[src/rtl/rf_wport_arb_if.sv]
// ---------------------------------------------------------------------------
// rf_wport_arb_if
//
// Bundles every signal of the register-file write-port arbiter except clk and
// rst. The signal names match the arbiter's documented port list.
//
//   master : the surrounding pipeline / testbench. It drives the WB request,
//            MCU issue/done and decode operands, and observes the results.
//   slave  : the arbiter itself.
//
// Signal summary
//   pipe_we/pipe_wr/pipe_wd           WB stage write request, dest, data
//   mc_issue/mc_issue_rd              MCU op accepted this cycle, its dest
//   mc_done_valid/_rd/_data           MCU result offered to the arbiter
//   mc_done_ready                     arbiter can take the MCU result
//   id_rs1/id_rs2/id_rd               decode-stage register operands
//   hazard_stall                      decode must stall
//   starve_stall                      upstream must present pipe_we=0 next cycle
//   rf_we/rf_wr/rf_wd                 register-file write port
//   grant_mc                          current RF write comes from the MCU side
//
// Handshake (mc_done_*): a result transfers on every rising clk edge where
// mc_done_valid and mc_done_ready are both high. While valid is high and
// ready is low the producer holds rd/data stable; ready never depends on
// valid.
// ---------------------------------------------------------------------------
interface rf_wport_arb_if;
    logic        pipe_we;
    logic [4:0]  pipe_wr;
    logic [31:0] pipe_wd;
    logic        mc_issue;
    logic [4:0]  mc_issue_rd;
    logic        mc_done_valid;
    logic [4:0]  mc_done_rd;
    logic [31:0] mc_done_data;
    logic        mc_done_ready;
    logic [4:0]  id_rs1;
    logic [4:0]  id_rs2;
    logic [4:0]  id_rd;
    logic        hazard_stall;
    logic        starve_stall;
    logic        rf_we;
    logic [4:0]  rf_wr;
    logic [31:0] rf_wd;
    logic        grant_mc;

    modport master (
        output pipe_we, pipe_wr, pipe_wd,
        output mc_issue, mc_issue_rd,
        output mc_done_valid, mc_done_rd, mc_done_data,
        input  mc_done_ready,
        output id_rs1, id_rs2, id_rd,
        input  hazard_stall, starve_stall,
        input  rf_we, rf_wr, rf_wd, grant_mc
    );

    modport slave (
        input  pipe_we, pipe_wr, pipe_wd,
        input  mc_issue, mc_issue_rd,
        input  mc_done_valid, mc_done_rd, mc_done_data,
        output mc_done_ready,
        input  id_rs1, id_rs2, id_rd,
        output hazard_stall, starve_stall,
        output rf_we, rf_wr, rf_wd, grant_mc
    );
endinterface

[src/rtl/rf_wport_arb.sv]
// ---------------------------------------------------------------------------
// rf_wport_arb
//
// Shares the single register-file write port between the in-order WB stage
// and a multi-cycle unit (divider / late load) that returns results out of
// band. MCU results wait in a small FIFO until the port is free; a 32-entry
// pending-destination scoreboard makes decode stall on any register whose
// MCU result has not been written yet (covers RAW and WAW).
//
// Ports
//   clk   clock
//   rst   asynchronous, active-high reset
//   bus   rf_wport_arb_if.slave -- WB request, MCU issue/done, decode
//         operands, hazard/starvation stalls and the RF write port
//
// Parameters
//   DEPTH       MCU result FIFO entries (power of two, >= 2)
//   STARVE_MAX  consecutive cycles a non-empty FIFO may be denied the port
//               before a WB bubble is requested
//
// Build option
//   RF_ARB_BYPASS_EN  when defined, an MCU result arriving while the FIFO is
//                     empty and the port is free writes the RF in the same
//                     cycle instead of being enqueued.
//
// Arbitration: WB wins whenever it really writes (pipe_we && pipe_wr != 0).
// Otherwise the FIFO head owns the port and pops at the clock edge; a head
// with rd == 0 still pops but with rf_we low.
// ---------------------------------------------------------------------------
module rf_wport_arb #(
    parameter int DEPTH      = 2,
    parameter int STARVE_MAX = 4
) (
    input  logic          clk,
    input  logic          rst,
    rf_wport_arb_if.slave bus
);

    localparam int PW = $clog2(DEPTH);
    localparam int CW = PW + 1;
    localparam int SW = $clog2(STARVE_MAX + 1);

    localparam logic [PW-1:0] PTR_ONE    = PW'(1);
    localparam logic [CW-1:0] CNT_ONE    = CW'(1);
    localparam logic [CW-1:0] CNT_FULL   = CW'(DEPTH);
    localparam logic [SW-1:0] STARVE_ONE = SW'(1);
    localparam logic [SW-1:0] STARVE_LIM = SW'(STARVE_MAX);

    // -----------------------------------------------------------------------
    // State
    // -----------------------------------------------------------------------
    logic [4:0]    fifo_rd_q   [DEPTH];
    logic [31:0]   fifo_data_q [DEPTH];
    logic [PW-1:0] wr_ptr_q, wr_ptr_d;
    logic [PW-1:0] rd_ptr_q, rd_ptr_d;
    logic [CW-1:0] count_q,  count_d;
    logic [31:0]   pending_q, pending_d;
    logic [SW-1:0] starve_cnt_q, starve_cnt_d;
    logic          starve_stall_q, starve_stall_d;

    // -----------------------------------------------------------------------
    // Decode of the current cycle
    // -----------------------------------------------------------------------
    logic        fifo_empty;
    logic        fifo_full;
    logic        wb_take;
    logic        pop;
    logic        push;
    logic        bypass;
    logic [4:0]  head_rd;
    logic [31:0] head_data;

    assign fifo_empty = (count_q == '0);
    assign fifo_full  = (count_q == CNT_FULL);
    assign head_rd    = fifo_rd_q[rd_ptr_q];
    assign head_data  = fifo_data_q[rd_ptr_q];

    // A WB write to x0 is not a real write, so it leaves the port free.
    assign wb_take = bus.pipe_we && (bus.pipe_wr != 5'd0);

`ifdef RF_ARB_BYPASS_EN
    // Only when nothing older is queued, so result order is preserved.
    assign bypass = !rst && fifo_empty && bus.mc_done_valid && !wb_take;
`else
    assign bypass = 1'b0;
`endif

    assign pop  = !rst && !wb_take && !fifo_empty;
    // Ready is driven low in reset, so no transfer can happen then.
    assign push = bus.mc_done_valid && bus.mc_done_ready && !bypass;

    // -----------------------------------------------------------------------
    // Write-port mux and handshake outputs
    // -----------------------------------------------------------------------
    always_comb begin
        bus.rf_we         = 1'b0;
        bus.rf_wr         = 5'd0;
        bus.rf_wd         = 32'd0;
        bus.grant_mc      = 1'b0;
        bus.mc_done_ready = !rst && !fifo_full;

        if (!rst) begin
            if (wb_take) begin
                bus.rf_we = 1'b1;
                bus.rf_wr = bus.pipe_wr;
                bus.rf_wd = bus.pipe_wd;
            end else if (!fifo_empty) begin
                bus.grant_mc = 1'b1;
                bus.rf_we    = (head_rd != 5'd0);
                bus.rf_wr    = head_rd;
                bus.rf_wd    = head_data;
            end else if (bypass) begin
                bus.grant_mc = 1'b1;
                bus.rf_we    = (bus.mc_done_rd != 5'd0);
                bus.rf_wr    = bus.mc_done_rd;
                bus.rf_wd    = bus.mc_done_data;
            end
        end
    end

    // -----------------------------------------------------------------------
    // FIFO pointers and occupancy
    // -----------------------------------------------------------------------
    always_comb begin
        wr_ptr_d = wr_ptr_q;
        rd_ptr_d = rd_ptr_q;
        count_d  = count_q;

        // DEPTH is a power of two, so natural pointer overflow is the wrap.
        if (push) begin
            wr_ptr_d = wr_ptr_q + PTR_ONE;
        end
        if (pop) begin
            rd_ptr_d = rd_ptr_q + PTR_ONE;
        end

        unique case ({push, pop})
            2'b10:   count_d = count_q + CNT_ONE;
            2'b01:   count_d = count_q - CNT_ONE;
            default: count_d = count_q;
        endcase
    end

    // Entry storage is not reset: occupancy alone decides what is valid.
    always_ff @(posedge clk) begin
        if (push) begin
            fifo_rd_q[wr_ptr_q]   <= bus.mc_done_rd;
            fifo_data_q[wr_ptr_q] <= bus.mc_done_data;
        end
    end

    // -----------------------------------------------------------------------
    // Pending-destination scoreboard
    // -----------------------------------------------------------------------
    always_comb begin
        pending_d = pending_q;

        if (pop) begin
            pending_d[head_rd] = 1'b0;
        end
        if (bypass) begin
            pending_d[bus.mc_done_rd] = 1'b0;
        end
        // Applied last so a new issue to the register being retired this
        // cycle stays pending.
        if (bus.mc_issue && (bus.mc_issue_rd != 5'd0)) begin
            pending_d[bus.mc_issue_rd] = 1'b1;
        end
        pending_d[0] = 1'b0;
    end

    // x0 is never pending, so the index-0 guard is belt and braces.
    always_comb begin
        bus.hazard_stall = 1'b0;
        if (!rst) begin
            bus.hazard_stall =
                ((bus.id_rs1 != 5'd0) && pending_q[bus.id_rs1]) ||
                ((bus.id_rs2 != 5'd0) && pending_q[bus.id_rs2]) ||
                ((bus.id_rd  != 5'd0) && pending_q[bus.id_rd]);
        end
    end

    // -----------------------------------------------------------------------
    // Starvation guard
    //
    // The counter measures consecutive cycles in which a queued result was
    // denied the port by WB. The edge at which it reaches STARVE_MAX also
    // sets starve_stall, so the request is visible in the cycle right after
    // the STARVE_MAX-th denial. The stall holds until the FIFO finally pops.
    // -----------------------------------------------------------------------
    always_comb begin
        starve_cnt_d   = starve_cnt_q;
        starve_stall_d = starve_stall_q;

        if (pop || fifo_empty) begin
            starve_cnt_d = '0;
        end else if (wb_take && (starve_cnt_q != STARVE_LIM)) begin
            starve_cnt_d = starve_cnt_q + STARVE_ONE;
        end

        if (pop) begin
            starve_stall_d = 1'b0;
        end else if (starve_cnt_d == STARVE_LIM) begin
            starve_stall_d = 1'b1;
        end
    end

    assign bus.starve_stall = starve_stall_q;

    // -----------------------------------------------------------------------
    // State registers
    // -----------------------------------------------------------------------
    always_ff @(posedge clk or posedge rst) begin
        if (rst) begin
            wr_ptr_q       <= '0;
            rd_ptr_q       <= '0;
            count_q        <= '0;
            pending_q      <= '0;
            starve_cnt_q   <= '0;
            starve_stall_q <= 1'b0;
        end else begin
            wr_ptr_q       <= wr_ptr_d;
            rd_ptr_q       <= rd_ptr_d;
            count_q        <= count_d;
            pending_q      <= pending_d;
            starve_cnt_q   <= starve_cnt_d;
            starve_stall_q <= starve_stall_d;
        end
    end

endmodule
[src/flat_wrapper.sv]
// flat-port wrapper written by rule: the top's interface ports become plain ports
module rf_wport_arb_flat 
#(
    parameter int DEPTH      = 2,
    parameter int STARVE_MAX = 4
)
  (clk, rst, bus_pipe_we, bus_pipe_wr, bus_pipe_wd, bus_mc_issue, bus_mc_issue_rd, bus_mc_done_valid, bus_mc_done_rd, bus_mc_done_data, bus_mc_done_ready, bus_id_rs1, bus_id_rs2, bus_id_rd, bus_hazard_stall, bus_starve_stall, bus_rf_we, bus_rf_wr, bus_rf_wd, bus_grant_mc);
  rf_wport_arb_if bus_i ();
  input  logic clk;
  input  logic rst;
  input wire logic [$bits(bus_i.pipe_we)-1:0] bus_pipe_we;
  input wire logic [$bits(bus_i.pipe_wr)-1:0] bus_pipe_wr;
  input wire logic [$bits(bus_i.pipe_wd)-1:0] bus_pipe_wd;
  input wire logic [$bits(bus_i.mc_issue)-1:0] bus_mc_issue;
  input wire logic [$bits(bus_i.mc_issue_rd)-1:0] bus_mc_issue_rd;
  input wire logic [$bits(bus_i.mc_done_valid)-1:0] bus_mc_done_valid;
  input wire logic [$bits(bus_i.mc_done_rd)-1:0] bus_mc_done_rd;
  input wire logic [$bits(bus_i.mc_done_data)-1:0] bus_mc_done_data;
  output wire logic [$bits(bus_i.mc_done_ready)-1:0] bus_mc_done_ready;
  input wire logic [$bits(bus_i.id_rs1)-1:0] bus_id_rs1;
  input wire logic [$bits(bus_i.id_rs2)-1:0] bus_id_rs2;
  input wire logic [$bits(bus_i.id_rd)-1:0] bus_id_rd;
  output wire logic [$bits(bus_i.hazard_stall)-1:0] bus_hazard_stall;
  output wire logic [$bits(bus_i.starve_stall)-1:0] bus_starve_stall;
  output wire logic [$bits(bus_i.rf_we)-1:0] bus_rf_we;
  output wire logic [$bits(bus_i.rf_wr)-1:0] bus_rf_wr;
  output wire logic [$bits(bus_i.rf_wd)-1:0] bus_rf_wd;
  output wire logic [$bits(bus_i.grant_mc)-1:0] bus_grant_mc;
  assign bus_i.pipe_we = bus_pipe_we;
  assign bus_i.pipe_wr = bus_pipe_wr;
  assign bus_i.pipe_wd = bus_pipe_wd;
  assign bus_i.mc_issue = bus_mc_issue;
  assign bus_i.mc_issue_rd = bus_mc_issue_rd;
  assign bus_i.mc_done_valid = bus_mc_done_valid;
  assign bus_i.mc_done_rd = bus_mc_done_rd;
  assign bus_i.mc_done_data = bus_mc_done_data;
  assign bus_mc_done_ready = bus_i.mc_done_ready;
  assign bus_i.id_rs1 = bus_id_rs1;
  assign bus_i.id_rs2 = bus_id_rs2;
  assign bus_i.id_rd = bus_id_rd;
  assign bus_hazard_stall = bus_i.hazard_stall;
  assign bus_starve_stall = bus_i.starve_stall;
  assign bus_rf_we = bus_i.rf_we;
  assign bus_rf_wr = bus_i.rf_wr;
  assign bus_rf_wd = bus_i.rf_wd;
  assign bus_grant_mc = bus_i.grant_mc;
  rf_wport_arb #(.DEPTH(DEPTH), .STARVE_MAX(STARVE_MAX)) u_core (.clk(clk), .rst(rst), .bus(bus_i));
endmodule
[config.mk]
export PLATFORM = ihp-sg13g2
export DESIGN_NAME = rf_wport_arb_flat
export DESIGN_NICKNAME = d
export VERILOG_FILES = /design/src/rtl/rf_wport_arb_if.sv /design/src/rtl/rf_wport_arb.sv /design/src/flat_wrapper.sv
export SDC_FILE = /design/constraint.sdc
export NUM_CORES = 1
export LEC_CHECK = 0
export BUFFER_PORTS_ARGS = -buffer_cell sg13g2_buf_2
export CAP_MARGIN = 10
export CORE_MARGIN = 24
export CORE_UTILIZATION = 50
export DETAILED_ROUTE_END_ITERATION = 16
export PLACE_DENSITY = 0.78
export SETUP_SLACK_MARGIN = 0.2
export SYNTH_ARGS = -nofsm -noshare
export SYNTH_HDL_FRONTEND = slang
export SYNTH_SLANG_ARGS = --single-unit
[constraint.sdc]
create_clock -name clk -period 1.5 [get_ports clk]
set_clock_uncertainty 0.15 [all_clocks]
set_input_delay 0.075 -clock clk [delete_from_list [all_inputs] [get_ports clk]]
set_output_delay 0.075 -clock clk [all_outputs]
set_load 0.05 [all_outputs]
==> results.sh, run 1 <==
export IMPL_synth_flop_cell="dfrbpq_1"
export IMPL_end_kind="output pin"
export IMPL_violations="max-fanout violations, negative setup slack"
export IMPL_max_stage_delay_ps=230
export IMPL_routed_via_density=6.73
export IMPL_min_from="bus_pipe_we"
export IMPL_power_share_switching_pct=27.3
export IMPL_synth_comb_area_leader="multiplexers"
export IMPL_rrSetupSlack_ps=-100
export IMPL_setup_viol=37
export IMPL_p_leak_uw=0.531
export IMPL_dp_hpwl_mm=20.0
export IMPL_crit_type="reg -> out"
export IMPL_whs_endpoint="u_core.starve_cnt_q[1]$_DFF_PP0_"
export IMPL_maxSlewViolCount=0
export IMPL_cts_max_level=5
export IMPL_setup_slack_ps=-179
export IMPL_drc=0
export IMPL_netlist_area_mm2=0.0113
export IMPL_synth_area_leader_cell="dfrbpq_1"
export IMPL_antenna_found_initial=0
export IMPL_power_total_uw=17100
export IMPL_slew_headroom_pct=86.5
export IMPL_drt_iter0_drc=725
export IMPL_p_int_uw=12400
export IMPL_synth_compound_area_share_pct=11.3
export IMPL_p_comb_share_pct=32.9
export IMPL_ant_nets=0
export IMPL_clk_pin_slew_ps=20
export IMPL_design_area_mm2=0.0173
export IMPL_rr_startpoint="u_core.rd_ptr_q$_DFFE_PP0P_"
export IMPL_portBuffers=140
export IMPL_num_fill_cells=672
export IMPL_synthSimpleGateAreaFrac_pct=6.96
export IMPL_die_height_um=198
export IMPL_final_nets=1029
export IMPL_syn_inst=559
export IMPL_period_needed_ps=1680
export IMPL_yosysSeqAreaShare_pct=49.0
export IMPL_grt_pass1_wl_mm=46.6
export IMPL_crit_required_ps=1270
export IMPL_critPathMaxFanout=4
export IMPL_rows=39
export IMPL_switchingPower_uw=4670
export IMPL_ios=141
export IMPL_r2r_end="u_core.pending_q[20]$_DFF_PP0_"
export IMPL_clkPwrFrac_pct=26.5
export IMPL_grt_pass1_vias=5990
export IMPL_peakVddDrop_mv=8.72
export IMPL_max_freq_mhz=596
export IMPL_num_tap_cells=0
export IMPL_wl_per_cell_um=37.0
export IMPL_pwr_density_cell_mw_per_mm2=987
export IMPL_start_util_pct=51.0
export IMPL_setup_tns_ps=-1610
export IMPL_yosysWarningCount=1
export IMPL_path_common_cell="nor4_1"
export IMPL_hp_class="in -> reg"
export IMPL_clockRootBuffer="buf_8"
export IMPL_cts_tree="built"
export IMPL_die_area_mm2=0.0393
export IMPL_num_vias=6351
export IMPL_rsz0062_at_grt="true"
export IMPL_layout_drive_gt1_share_pct=30.9
export IMPL_maxCapViolations=0
export IMPL_synth_xor_area_share_pct=0.771
export IMPL_synth_mux_area_share_pct=25.4
export IMPL_overflow=0
export IMPL_arrival_ps=1450
export IMPL_clock_path_buffers=3
export IMPL_synthDistinctLibCells=35
export IMPL_clk_latency_ps=380
export IMPL_drv_fanout=1
export IMPL_path_cells="mux4_1 > nor2_1 > nor4_1 > nor4_1 > and4_1 > a21oi_2 > buf_8"
export IMPL_rr_worst_depth=10
export IMPL_wl_mm=34.9
export IMPL_dp_cells=779
export IMPL_critPathLaunchType="flop"
export IMPL_timing_critical_path_slowest_stage_cell="dfrbpq_1"
export IMPL_place_gp_congestion=0.562
export IMPL_die_w_um=198
export IMPL_whs_path_depth=6
export IMPL_p_seq_share_pct=40.6
export IMPL_grt_max_degree=17
export IMPL_syn2layout_area_growth_pct=53.6
export IMPL_cts_sinks=113
export IMPL_numCtsBuffers=49
export IMPL_synthTopCellsByArea="dfrbpq_1 49%, mux2_1 18%, mux4_1 7.1%, o21ai_1 5.9%, a22oi_1 4.1%"
export IMPL_track_usage_pct=10.5
export IMPL_ys_ff_latch=113
export IMPL_first_pass_iters=5
export IMPL_place_ws_ps=16.4
export IMPL_hold_violations=0
export IMPL_synth_top_area_share_pct=49.0
export IMPL_synth_avg_cell_area_um2=20.2
export IMPL_fin_crit_sh_pct=112
export IMPL_outcome="finished with violations"
export IMPL_stdcell_count=943
export IMPL_worst_pin_slew_ps=339
export IMPL_antenna_cells=0
export IMPL_core_mm2=0.0221
export IMPL_post_dp_cell_area_mm2=0.0131
-- area by class of cell --
type | count | area [µm²] | area share, %
tie | 74 | 537 | 3.10
timing repair buffer | 288 | 4260 | 24.6
clock buffer | 49 | 1500 | 8.67
inverter | 49 | 301 | 1.74
multi-input combinational | 355 | 5110 | 29.5
clock inverter | 15 | 81.6 | 0.471
sequential | 113 | 5550 | 32.0
-- synth_stat cells, types with 5 or more instances --
master	instances
mux2_1	114
dfrbpq_1	113
o21ai_1	74
inv_1	49
a22oi_1	43
mux4_1	21
nand2_1	19
buf_2	18
nor2_1	11
nor2b_1	11
buf_1	10
buf_4	9
nand3_1	9
a21oi_1	8
nand2b_1	6
nand4_1	6
xnor2_1	5
-- state kept, by name, summed over array words and instances (netlist names) --
signal / cells
u_core.rd_ptr_q: 1
u_core.starve_cnt_q: 3
u_core.pending_q: 31
u_core.bus.starve_stall: 1
u_core.fifo_data_q: 64
u_core.fifo_rd_q: 10
u_core.count_q: 2
u_core.wr_ptr_q: 1
-- cell families (layout without fill, tap and decap cells) --
kind of cell	after synthesis	after routing
mux	135	135
compound gates	130	130
flops	113	113
buf+inv	90	401
simple gates	84	84
xor+xnor	6	6
other cells	1	74
-- worst max-delay path: cells and delay by family (launching register included) --
| family | cells | cell delay [ps] |
|---|---|---|
| buffers and inverters | 1 | 100 |
| muxes | 1 | 220 |
| AOI/OAI and AO/OA | 1 | 70 |
| DFF | 1 | 230 |
| and+or+nand+nor | 4 | 460 |
-- cell usage in the layout (no fill, tap or decap), types with 3 or more instances in the layout --
cell / instances
mux2_1: 112
buf_2: 110
dfrbpq_1: 107
buf_8: 94
o21ai_1: 74
tiehi: 74
inv_1: 53
dlygate4sd3_1: 48
buf_1: 46
a22oi_1: 43
buf_16: 28
mux4_1: 21
nand2_1: 11
nand2_2: 9
inv_2: 9
nand3_1: 9
buf_4: 9
nand4_1: 6
nor2_1: 6
nor2b_2: 6
nand2b_1: 6
dfrbpq_2: 6
xnor2_1: 5
nor2_2: 5
a21oi_1: 5
nor2b_1: 5
a21oi_2: 4
nor4_1: 4
or2_1: 3
nand3b_1: 3
nand2b_2: 3
-- layer usage --
metal | global-route usage, % | vias up | wire (µm)
Metal1 | - | 2825 | -
Metal2 | 30.0 | 3061 | 18600
Metal3 | 13.5 | 458 | 12600
Metal4 | 0.623 | 7 | 3660
Metal5 | 0 | - | 50
-- power by group through the flow --
stage,Clock (µW),Combinational [µW],Sequential (µW)
after global routing,4690,5910,7070
after detailed placement,0,3850,6880
after floorplan,0,3070,6590
final,4530,5630,6960
after global placement,0,3730,6770
after CTS,4450,4960,6860
-- timing repair --
action,in CTS,in global routing
hold endpoints to repair,112,0
hold buffers,51,0
pin swaps,30,36
gates resized for setup,148,59
setup endpoints to repair,104,144
setup buffers,30,20
gates cloned,0,0
-- worst max path at each step --
stage / startpoint / endpoint / slack, ps
2_1_floorplan: u_core.count_q[0]$_DFFE_PP0P_ / u_core.fifo_data_q[0][18]$_DFFE_PP_ / 200
3_3_place_gp: bus_pipe_wr[1] / bus_rf_wd[19] / 60
3_5_place_dp: bus_pipe_wr[2] / bus_rf_wd[25] / 20
4_1_cts: u_core.pending_q[6]$_DFF_PP0_ / bus_hazard_stall / -160
5_1_grt: u_core.pending_q[25]$_DFF_PP0_ / bus_hazard_stall / -260
6_report: u_core.pending_q[25]$_DFF_PP0_ / bus_hazard_stall / -180
-- stage by stage --
stage	util, %	hold WS [ps]
2_1_floorplan	-	6.42
4_1_cts	76.1	4.30
3_3_place_gp	59.2	106
6_report	78.3	88.4
3_5_place_dp	59.2	107
5_1_grt	78.3	73.3
Note: power is estimated with default switching activity, not from simulation.
==> inputs of run 2 (changes only) <==
--- a/config.mk
+++ b/config.mk
@@ -11,6 +11,7 @@
 export CORE_UTILIZATION = 50
 export DETAILED_ROUTE_END_ITERATION = 16
 export PLACE_DENSITY = 0.78
+export RECOVER_POWER = 50
 export SETUP_SLACK_MARGIN = 0.2
 export SYNTH_ARGS = -nofsm -noshare
 export SYNTH_HDL_FRONTEND = slang
==> run 2 against run 1 <==
  * The run still ends with max-fanout violations, negative setup slack unresolved
  * Die area unchanged
  * Hold slack got worse by 8.7 ps
  * Combinational power shrank 0.7%
  * Global-route usage unchanged
  * Critical path type is now reg -> reg
==> results.sh, run 2 (synthesis results as in run 1) <==
export IMPL_layout_common_cells="112 x mux2_1, 108 x dfrbpq_1, 107 x buf_2"
export IMPL_wl_metal4_mm=3.80
export IMPL_r2r_end="u_core.fifo_data_q[0][9]$_DFFE_PP_"
export IMPL_peakVddDrop_mv=8.73
export IMPL_endpoint="u_core.fifo_data_q[0][9]$_DFFE_PP_"
export IMPL_num_fill_cells=683
export IMPL_largest_registers="u_core.fifo_data_q x64, u_core.pending_q x31, u_core.fifo_rd_q x10"
export IMPL_ant_nets=0
export IMPL_dp_hpwl_mm=20.0
export IMPL_grt_pass1_wl_mm=46.6
export IMPL_clk_pin_slew_ps=30
export IMPL_p_int_uw=12400
export IMPL_p_seq_share_pct=40.7
export IMPL_overflow=0
export IMPL_switchingPower_uw=4650
export IMPL_wl_per_cell_um=36.9
export IMPL_num_tap_cells=0
export IMPL_ios=141
export IMPL_p_leak_uw=0.532
export IMPL_cts_sinks=113
export IMPL_layout_drive_gt1_share_pct=29.7
export IMPL_wl_metal2_mm=18.4
export IMPL_antenna_cells=0
export IMPL_crit_required_ps=1580
export IMPL_place_gp_congestion=0.562
export IMPL_antenna_found_initial=0
export IMPL_grt_pass1_vias=5990
export IMPL_outcome="finished with violations"
export IMPL_dp_cells=779
export IMPL_setup_tns_ps=-8160
export IMPL_violations="max-fanout violations, negative setup slack"
export IMPL_clk_latency_ps=370
export IMPL_seq_area_mm2=0.00554
export IMPL_die_w_um=198
export IMPL_setup_slack_ps=-206
export IMPL_largest_reg_flops=64
export IMPL_final_nets=1029
export IMPL_portBuffers=140
export IMPL_final_common_cell="mux2_1"
export IMPL_core_mm2=0.0221
export IMPL_clock_path_buffers=3
export IMPL_worst_pin_slew_ps=334
export IMPL_power_total_uw=17100
export IMPL_hp_class="in -> reg"
export IMPL_crit_type="reg -> reg"
export IMPL_whs_path_depth=6
export IMPL_pwr_density_cell_mw_per_mm2=987
export IMPL_rows=39
export IMPL_grt_max_degree=17
export IMPL_crit_start="u_core.count_q[0]$_DFFE_PP0P_"
export IMPL_fin_crit_sh_pct=114
export IMPL_syn2layout_area_growth_pct=53.1
export IMPL_track_usage_pct=10.5
export IMPL_maxSlewViolCount=0
export IMPL_end_kind="flop"
export IMPL_metal3WireLength_mm=12.5
export IMPL_stdcell_count=943
export IMPL_critPathMaxFanout=7
export IMPL_routed_via_density=6.76
export IMPL_regMostFlops="u_core.fifo_data_q"
export IMPL_start_util_pct=51.0
export IMPL_rr_startpoint="u_core.count_q[0]$_DFFE_PP0P_"
export IMPL_drt_iter0_drc=721
export IMPL_power_share_switching_pct=27.3
export IMPL_clockRootBuffer="buf_8"
export IMPL_numCtsBuffers=49
export IMPL_first_pass_iters=5
export IMPL_die_area_mm2=0.0393
export IMPL_rrSetupSlack_ps=-210
export IMPL_rsz0062_at_grt="true"
export IMPL_hold_violations=0
export IMPL_p_comb_share_pct=32.8
export IMPL_period_needed_ps=1710
export IMPL_cts_max_level=5
export IMPL_maxCapViolations=0
export IMPL_multi_input_area_mm2=0.00509
export IMPL_rr_worst_depth=8
export IMPL_setup_viol=102
export IMPL_drc=0
export IMPL_cts_tree="built"
export IMPL_critPathLaunchType="flop"
export IMPL_max_freq_mhz=586
export IMPL_slew_headroom_pct=86.7
export IMPL_die_height_um=198
export IMPL_maxUsedRoutingLayer="Metal5"
export IMPL_num_vias=6379
export IMPL_clkPwrFrac_pct=26.5
export IMPL_arrival_ps=1790
export IMPL_min_from="bus_pipe_we"
export IMPL_wl_mm=34.8
export IMPL_drv_fanout=1
## run 2: stage by stage
stage | setup WS [ps] | instance area (µm²) | utilization [%] | hold slack (ps)
3_3_place_gp | 56.2 | 13100 | 59.2 | 106
3_5_place_dp | 16.4 | 13100 | 59.2 | 107
5_1_grt | -257 | 17300 | 78.1 | 73.3
6_report | -206 | 17300 | 78.1 | 79.7
4_1_cts | -164 | 16900 | 76.1 | 4.30
2_1_floorplan | 203 | 11900 | - | 6.42
## run 2: critical path, stage by stage (launching register included)
cell and delay (ps):
dfrbpq_1 190, buf_1 150, inv_8 40, a21oi_1 220
nand2_1 180, nor2_1 210, buf_8 160, buf_1 90
mux2_1 190
## run 2: timing repair
action	in CTS	in global routing
hold buffers	51	0
gates resized for setup	148	59
setup buffers	30	20
gates cloned	0	0
pin swaps	30	36
setup endpoints to repair	104	144
endpoints found under the hold margin	112	0
## run 2: layout make-up
type	instances	area share [%]
clock inverter	15	0.472
inverter	49	1.71
clock buffer	49	8.70
timing repair buffer	288	24.5
multi-input combinational	355	29.4
sequential	113	32.1
tie	74	3.11
## run 2: how the worst min path moves through the flow
stage                                             to  slack (ps)
floorplan             u_core.pending_q[11]$_DFF_PP0_           6
global placement      u_core.pending_q[11]$_DFF_PP0_         110
detailed placement    u_core.pending_q[11]$_DFF_PP0_         110
CTS                 u_core.starve_cnt_q[1]$_DFF_PP0_           4
global route          u_core.pending_q[11]$_DFF_PP0_          70
finish              u_core.starve_cnt_q[1]$_DFF_PP0_          80
## run 2: layer usage
metal / up-vias / track usage (%)
Metal1: 2825 / -
Metal2: 3062 / 30.0
Metal3: 484 / 13.5
Metal5: - / 0
Metal4: 8 / 0.623
## run 2: power by group through the flow
stage	clock [µW]	sequential, µW	combinational, µW
finish	4530	6950	5590
global route	4690	7070	5880
CTS	4450	6860	4960
detailed placement	0	6880	3850
global placement	0	6770	3730
floorplan	0	6590	3070
==> inputs of run 3 (changes only) <==
--- a/config.mk
+++ b/config.mk
@@ -7,7 +7,7 @@
 export LEC_CHECK = 0
 export BUFFER_PORTS_ARGS = -buffer_cell sg13g2_buf_2
 export CAP_MARGIN = 10
-export CORE_MARGIN = 24
+export CORE_ASPECT_RATIO = 0.5
 export CORE_UTILIZATION = 50
 export DETAILED_ROUTE_END_ITERATION = 16
 export PLACE_DENSITY = 0.78
==> run 3 against run 2 <==
  * The flow still finishes with violations (max-fanout violations, negative setup slack)
  * Flip-flop and latch count unchanged
  * Final area up 2.2%
  * Worst setup slack better by 11 ps
  * Critical path depth down 1
  * Cell count up 1.3%
  * Die area down 11%
  * First-iteration DRC count down 5.3%
  * Global-route usage up 0.27 points
  * Sequential power about the same
  * Register-to-register slack better by 130 ps
  * Non-clock buffer count up 12
  * Via count down 1.7%
  * Critical path type is now reg -> out
  * Largest cell class unchanged
  * Highest routed layer unchanged
==> results.sh, run 3 (synthesis results as in run 1) <==
export IMPL_hp_class="in -> reg"
export IMPL_worst_pin_slew_ps=323
export IMPL_setup_tns_ps=-3650
export IMPL_start_util_pct=52.2
export IMPL_rrSetupSlack_ps=-80
export IMPL_grt_pass1_vias=5969
export IMPL_setup_viol=50
export IMPL_antenna_found_initial=0
export IMPL_end_kind="output pin"
export IMPL_drt_iter0_drc=683
export IMPL_cts_max_level=5
export IMPL_hold_violations=0
export IMPL_crit_required_ps=1270
export IMPL_crit_type="reg -> out"
export IMPL_num_fill_cells=649
export IMPL_regMostFlops="u_core.fifo_data_q"
export IMPL_layout_common_cells="112 x mux2_1, 109 x buf_2, 105 x dfrbpq_1"
export IMPL_die_area_mm2=0.0350
export IMPL_arrival_ps=1470
export IMPL_pwr_density_cell_mw_per_mm2=986
export IMPL_seq_area_mm2=0.00555
export IMPL_track_usage_pct=10.8
export IMPL_slew_headroom_pct=87.1
export IMPL_drv_fanout=1
export IMPL_rsz0062_at_grt="true"
export IMPL_timing_critical_path_slowest_stage_cell="mux2_2"
export IMPL_path_common_cell="buf_8"
export IMPL_cts_tree="built"
export IMPL_critPathLaunchType="flop"
export IMPL_core_mm2=0.0217
export IMPL_die_height_um=141
export IMPL_multi_input_area_mm2=0.00513
export IMPL_cts_sinks=113
export IMPL_setup_slack_ps=-195
export IMPL_die_w_um=248
export IMPL_max_freq_mhz=590
export IMPL_numCtsBuffers=49
export IMPL_grt_pass1_wl_mm=43.7
export IMPL_num_vias=6270
export IMPL_overflow=0
export IMPL_period_needed_ps=1690
export IMPL_dp_hpwl_mm=18.1
export IMPL_drc=0
export IMPL_layout_drive_gt1_share_pct=30.5
export IMPL_violations="max-fanout violations, negative setup slack"
export IMPL_largest_registers="u_core.fifo_data_q x64, u_core.pending_q x31, u_core.fifo_rd_q x10"
export IMPL_peakVddDrop_mv=14.5
export IMPL_syn2layout_area_growth_pct=56.5
export IMPL_wl_per_cell_um=34.2
export IMPL_first_pass_iters=5
export IMPL_max_stage_delay_ps=210
export IMPL_place_ws_ps=31.6
export IMPL_rows=27
export IMPL_final_nets=1041
export IMPL_final_common_cell="mux2_1"
export IMPL_place_gp_congestion=0.522
export IMPL_routed_via_density=6.57
export IMPL_critPathMaxFanout=4
export IMPL_path_cells="buf_8 > mux2_2 > nor2_2 > nand2_2 > o21ai_1 > a21oi_2 > buf_8"
export IMPL_grt_max_degree=17
export IMPL_ant_nets=0
export IMPL_wl_mm=32.6
export IMPL_p_leak_uw=0.480
export IMPL_portBuffers=140
export IMPL_clockRootBuffer="buf_8"
export IMPL_ios=141
export IMPL_outcome="finished with violations"
export IMPL_fin_crit_sh_pct=113
export IMPL_maxSlewViolCount=0
export IMPL_clk_latency_ps=370
export IMPL_largest_reg_flops=64
export IMPL_clk_pin_slew_ps=30
export IMPL_antenna_cells=0
export IMPL_clock_path_buffers=3
export IMPL_maxCapViolations=0
export IMPL_num_tap_cells=0
## run 3: area by class of cell
class                      instances  share of cell area, %
timing repair buffer             300                   26.0
inverter                          49                   1.57
clock inverter                    15                  0.462
tie                               74                   3.04
multi-input combinational        355                   29.0
clock buffer                      49                   8.51
sequential                       113                   31.4
## run 3: path summary, 6_finish.rpt
path                                                            end                                start  depth (start not counted)
worst max-delay path                                      bus_rf_we          u_core.rd_ptr_q$_DFFE_PP0P_                          7
worst max register to register        u_core.count_q[1]$_DFFE_PP0P_        u_core.count_q[0]$_DFFE_PP0P_                          8
min in group asynchronous            u_core.pending_q[17]$_DFF_PP0_                                  rst                          3
worst min register to register  u_core.bus.starve_stall$_DFFE_PP0P_  u_core.bus.starve_stall$_DFFE_PP0P_                          2
max in group asynchronous             u_core.pending_q[5]$_DFF_PP0_                                  rst                          5
worst min-delay path                 u_core.pending_q[11]$_DFF_PP0_                   bus_mc_issue_rd[4]                          3
## run 3: report_power, final
group | total (µW) | internal [µW] | switching (µW)
clock network | 4510 | 3190 | 1320
logic | 5980 | 3440 | 2550
registers | 6930 | 6140 | 790
## run 3: critical path, delay by kind of cell, from the launching register on
| family | cells | cell delay [ps] |
|---|---|---|
| buffers and inverters | 2 | 200 |
| multiplexers | 1 | 210 |
| AO/OA/AOI/OAI | 2 | 280 |
| flip-flops | 1 | 200 |
| AND/OR/NAND/NOR | 2 | 220 |
## run 3: metal layers
metal	global-route usage (%)	share of wire, %	vias to the layer above	routed length [µm]
Metal2	29.9	54	2965	17600
Metal5	0	0.17	-	57
Metal1	-	-	2847	-
Metal3	14.5	37	448	12000
Metal4	0.849	9.1	10	2980
## run 3: timing repair
item,CTS,global route
setup buffers,32,32
pin swaps,22,54
endpoints found under the setup margin,83,142
endpoints found under the hold margin,113,0
gates resized for setup,149,75
hold buffers,52,0
## run 3: stage by stage
stage               cell area [µm²]  hold WS [ps]  std cells  total power (µW)  util [%]
global route                  17700          90.9        955             18000      81.6
finish                        17700           126        955             17400      81.6
global placement              13100           112        776             10500      60.5
detailed placement            13100           120        776             10700      60.5
CTS                           16900          92.4        924             16300      78.1
floorplan                     11900          6.42        632              9660         -
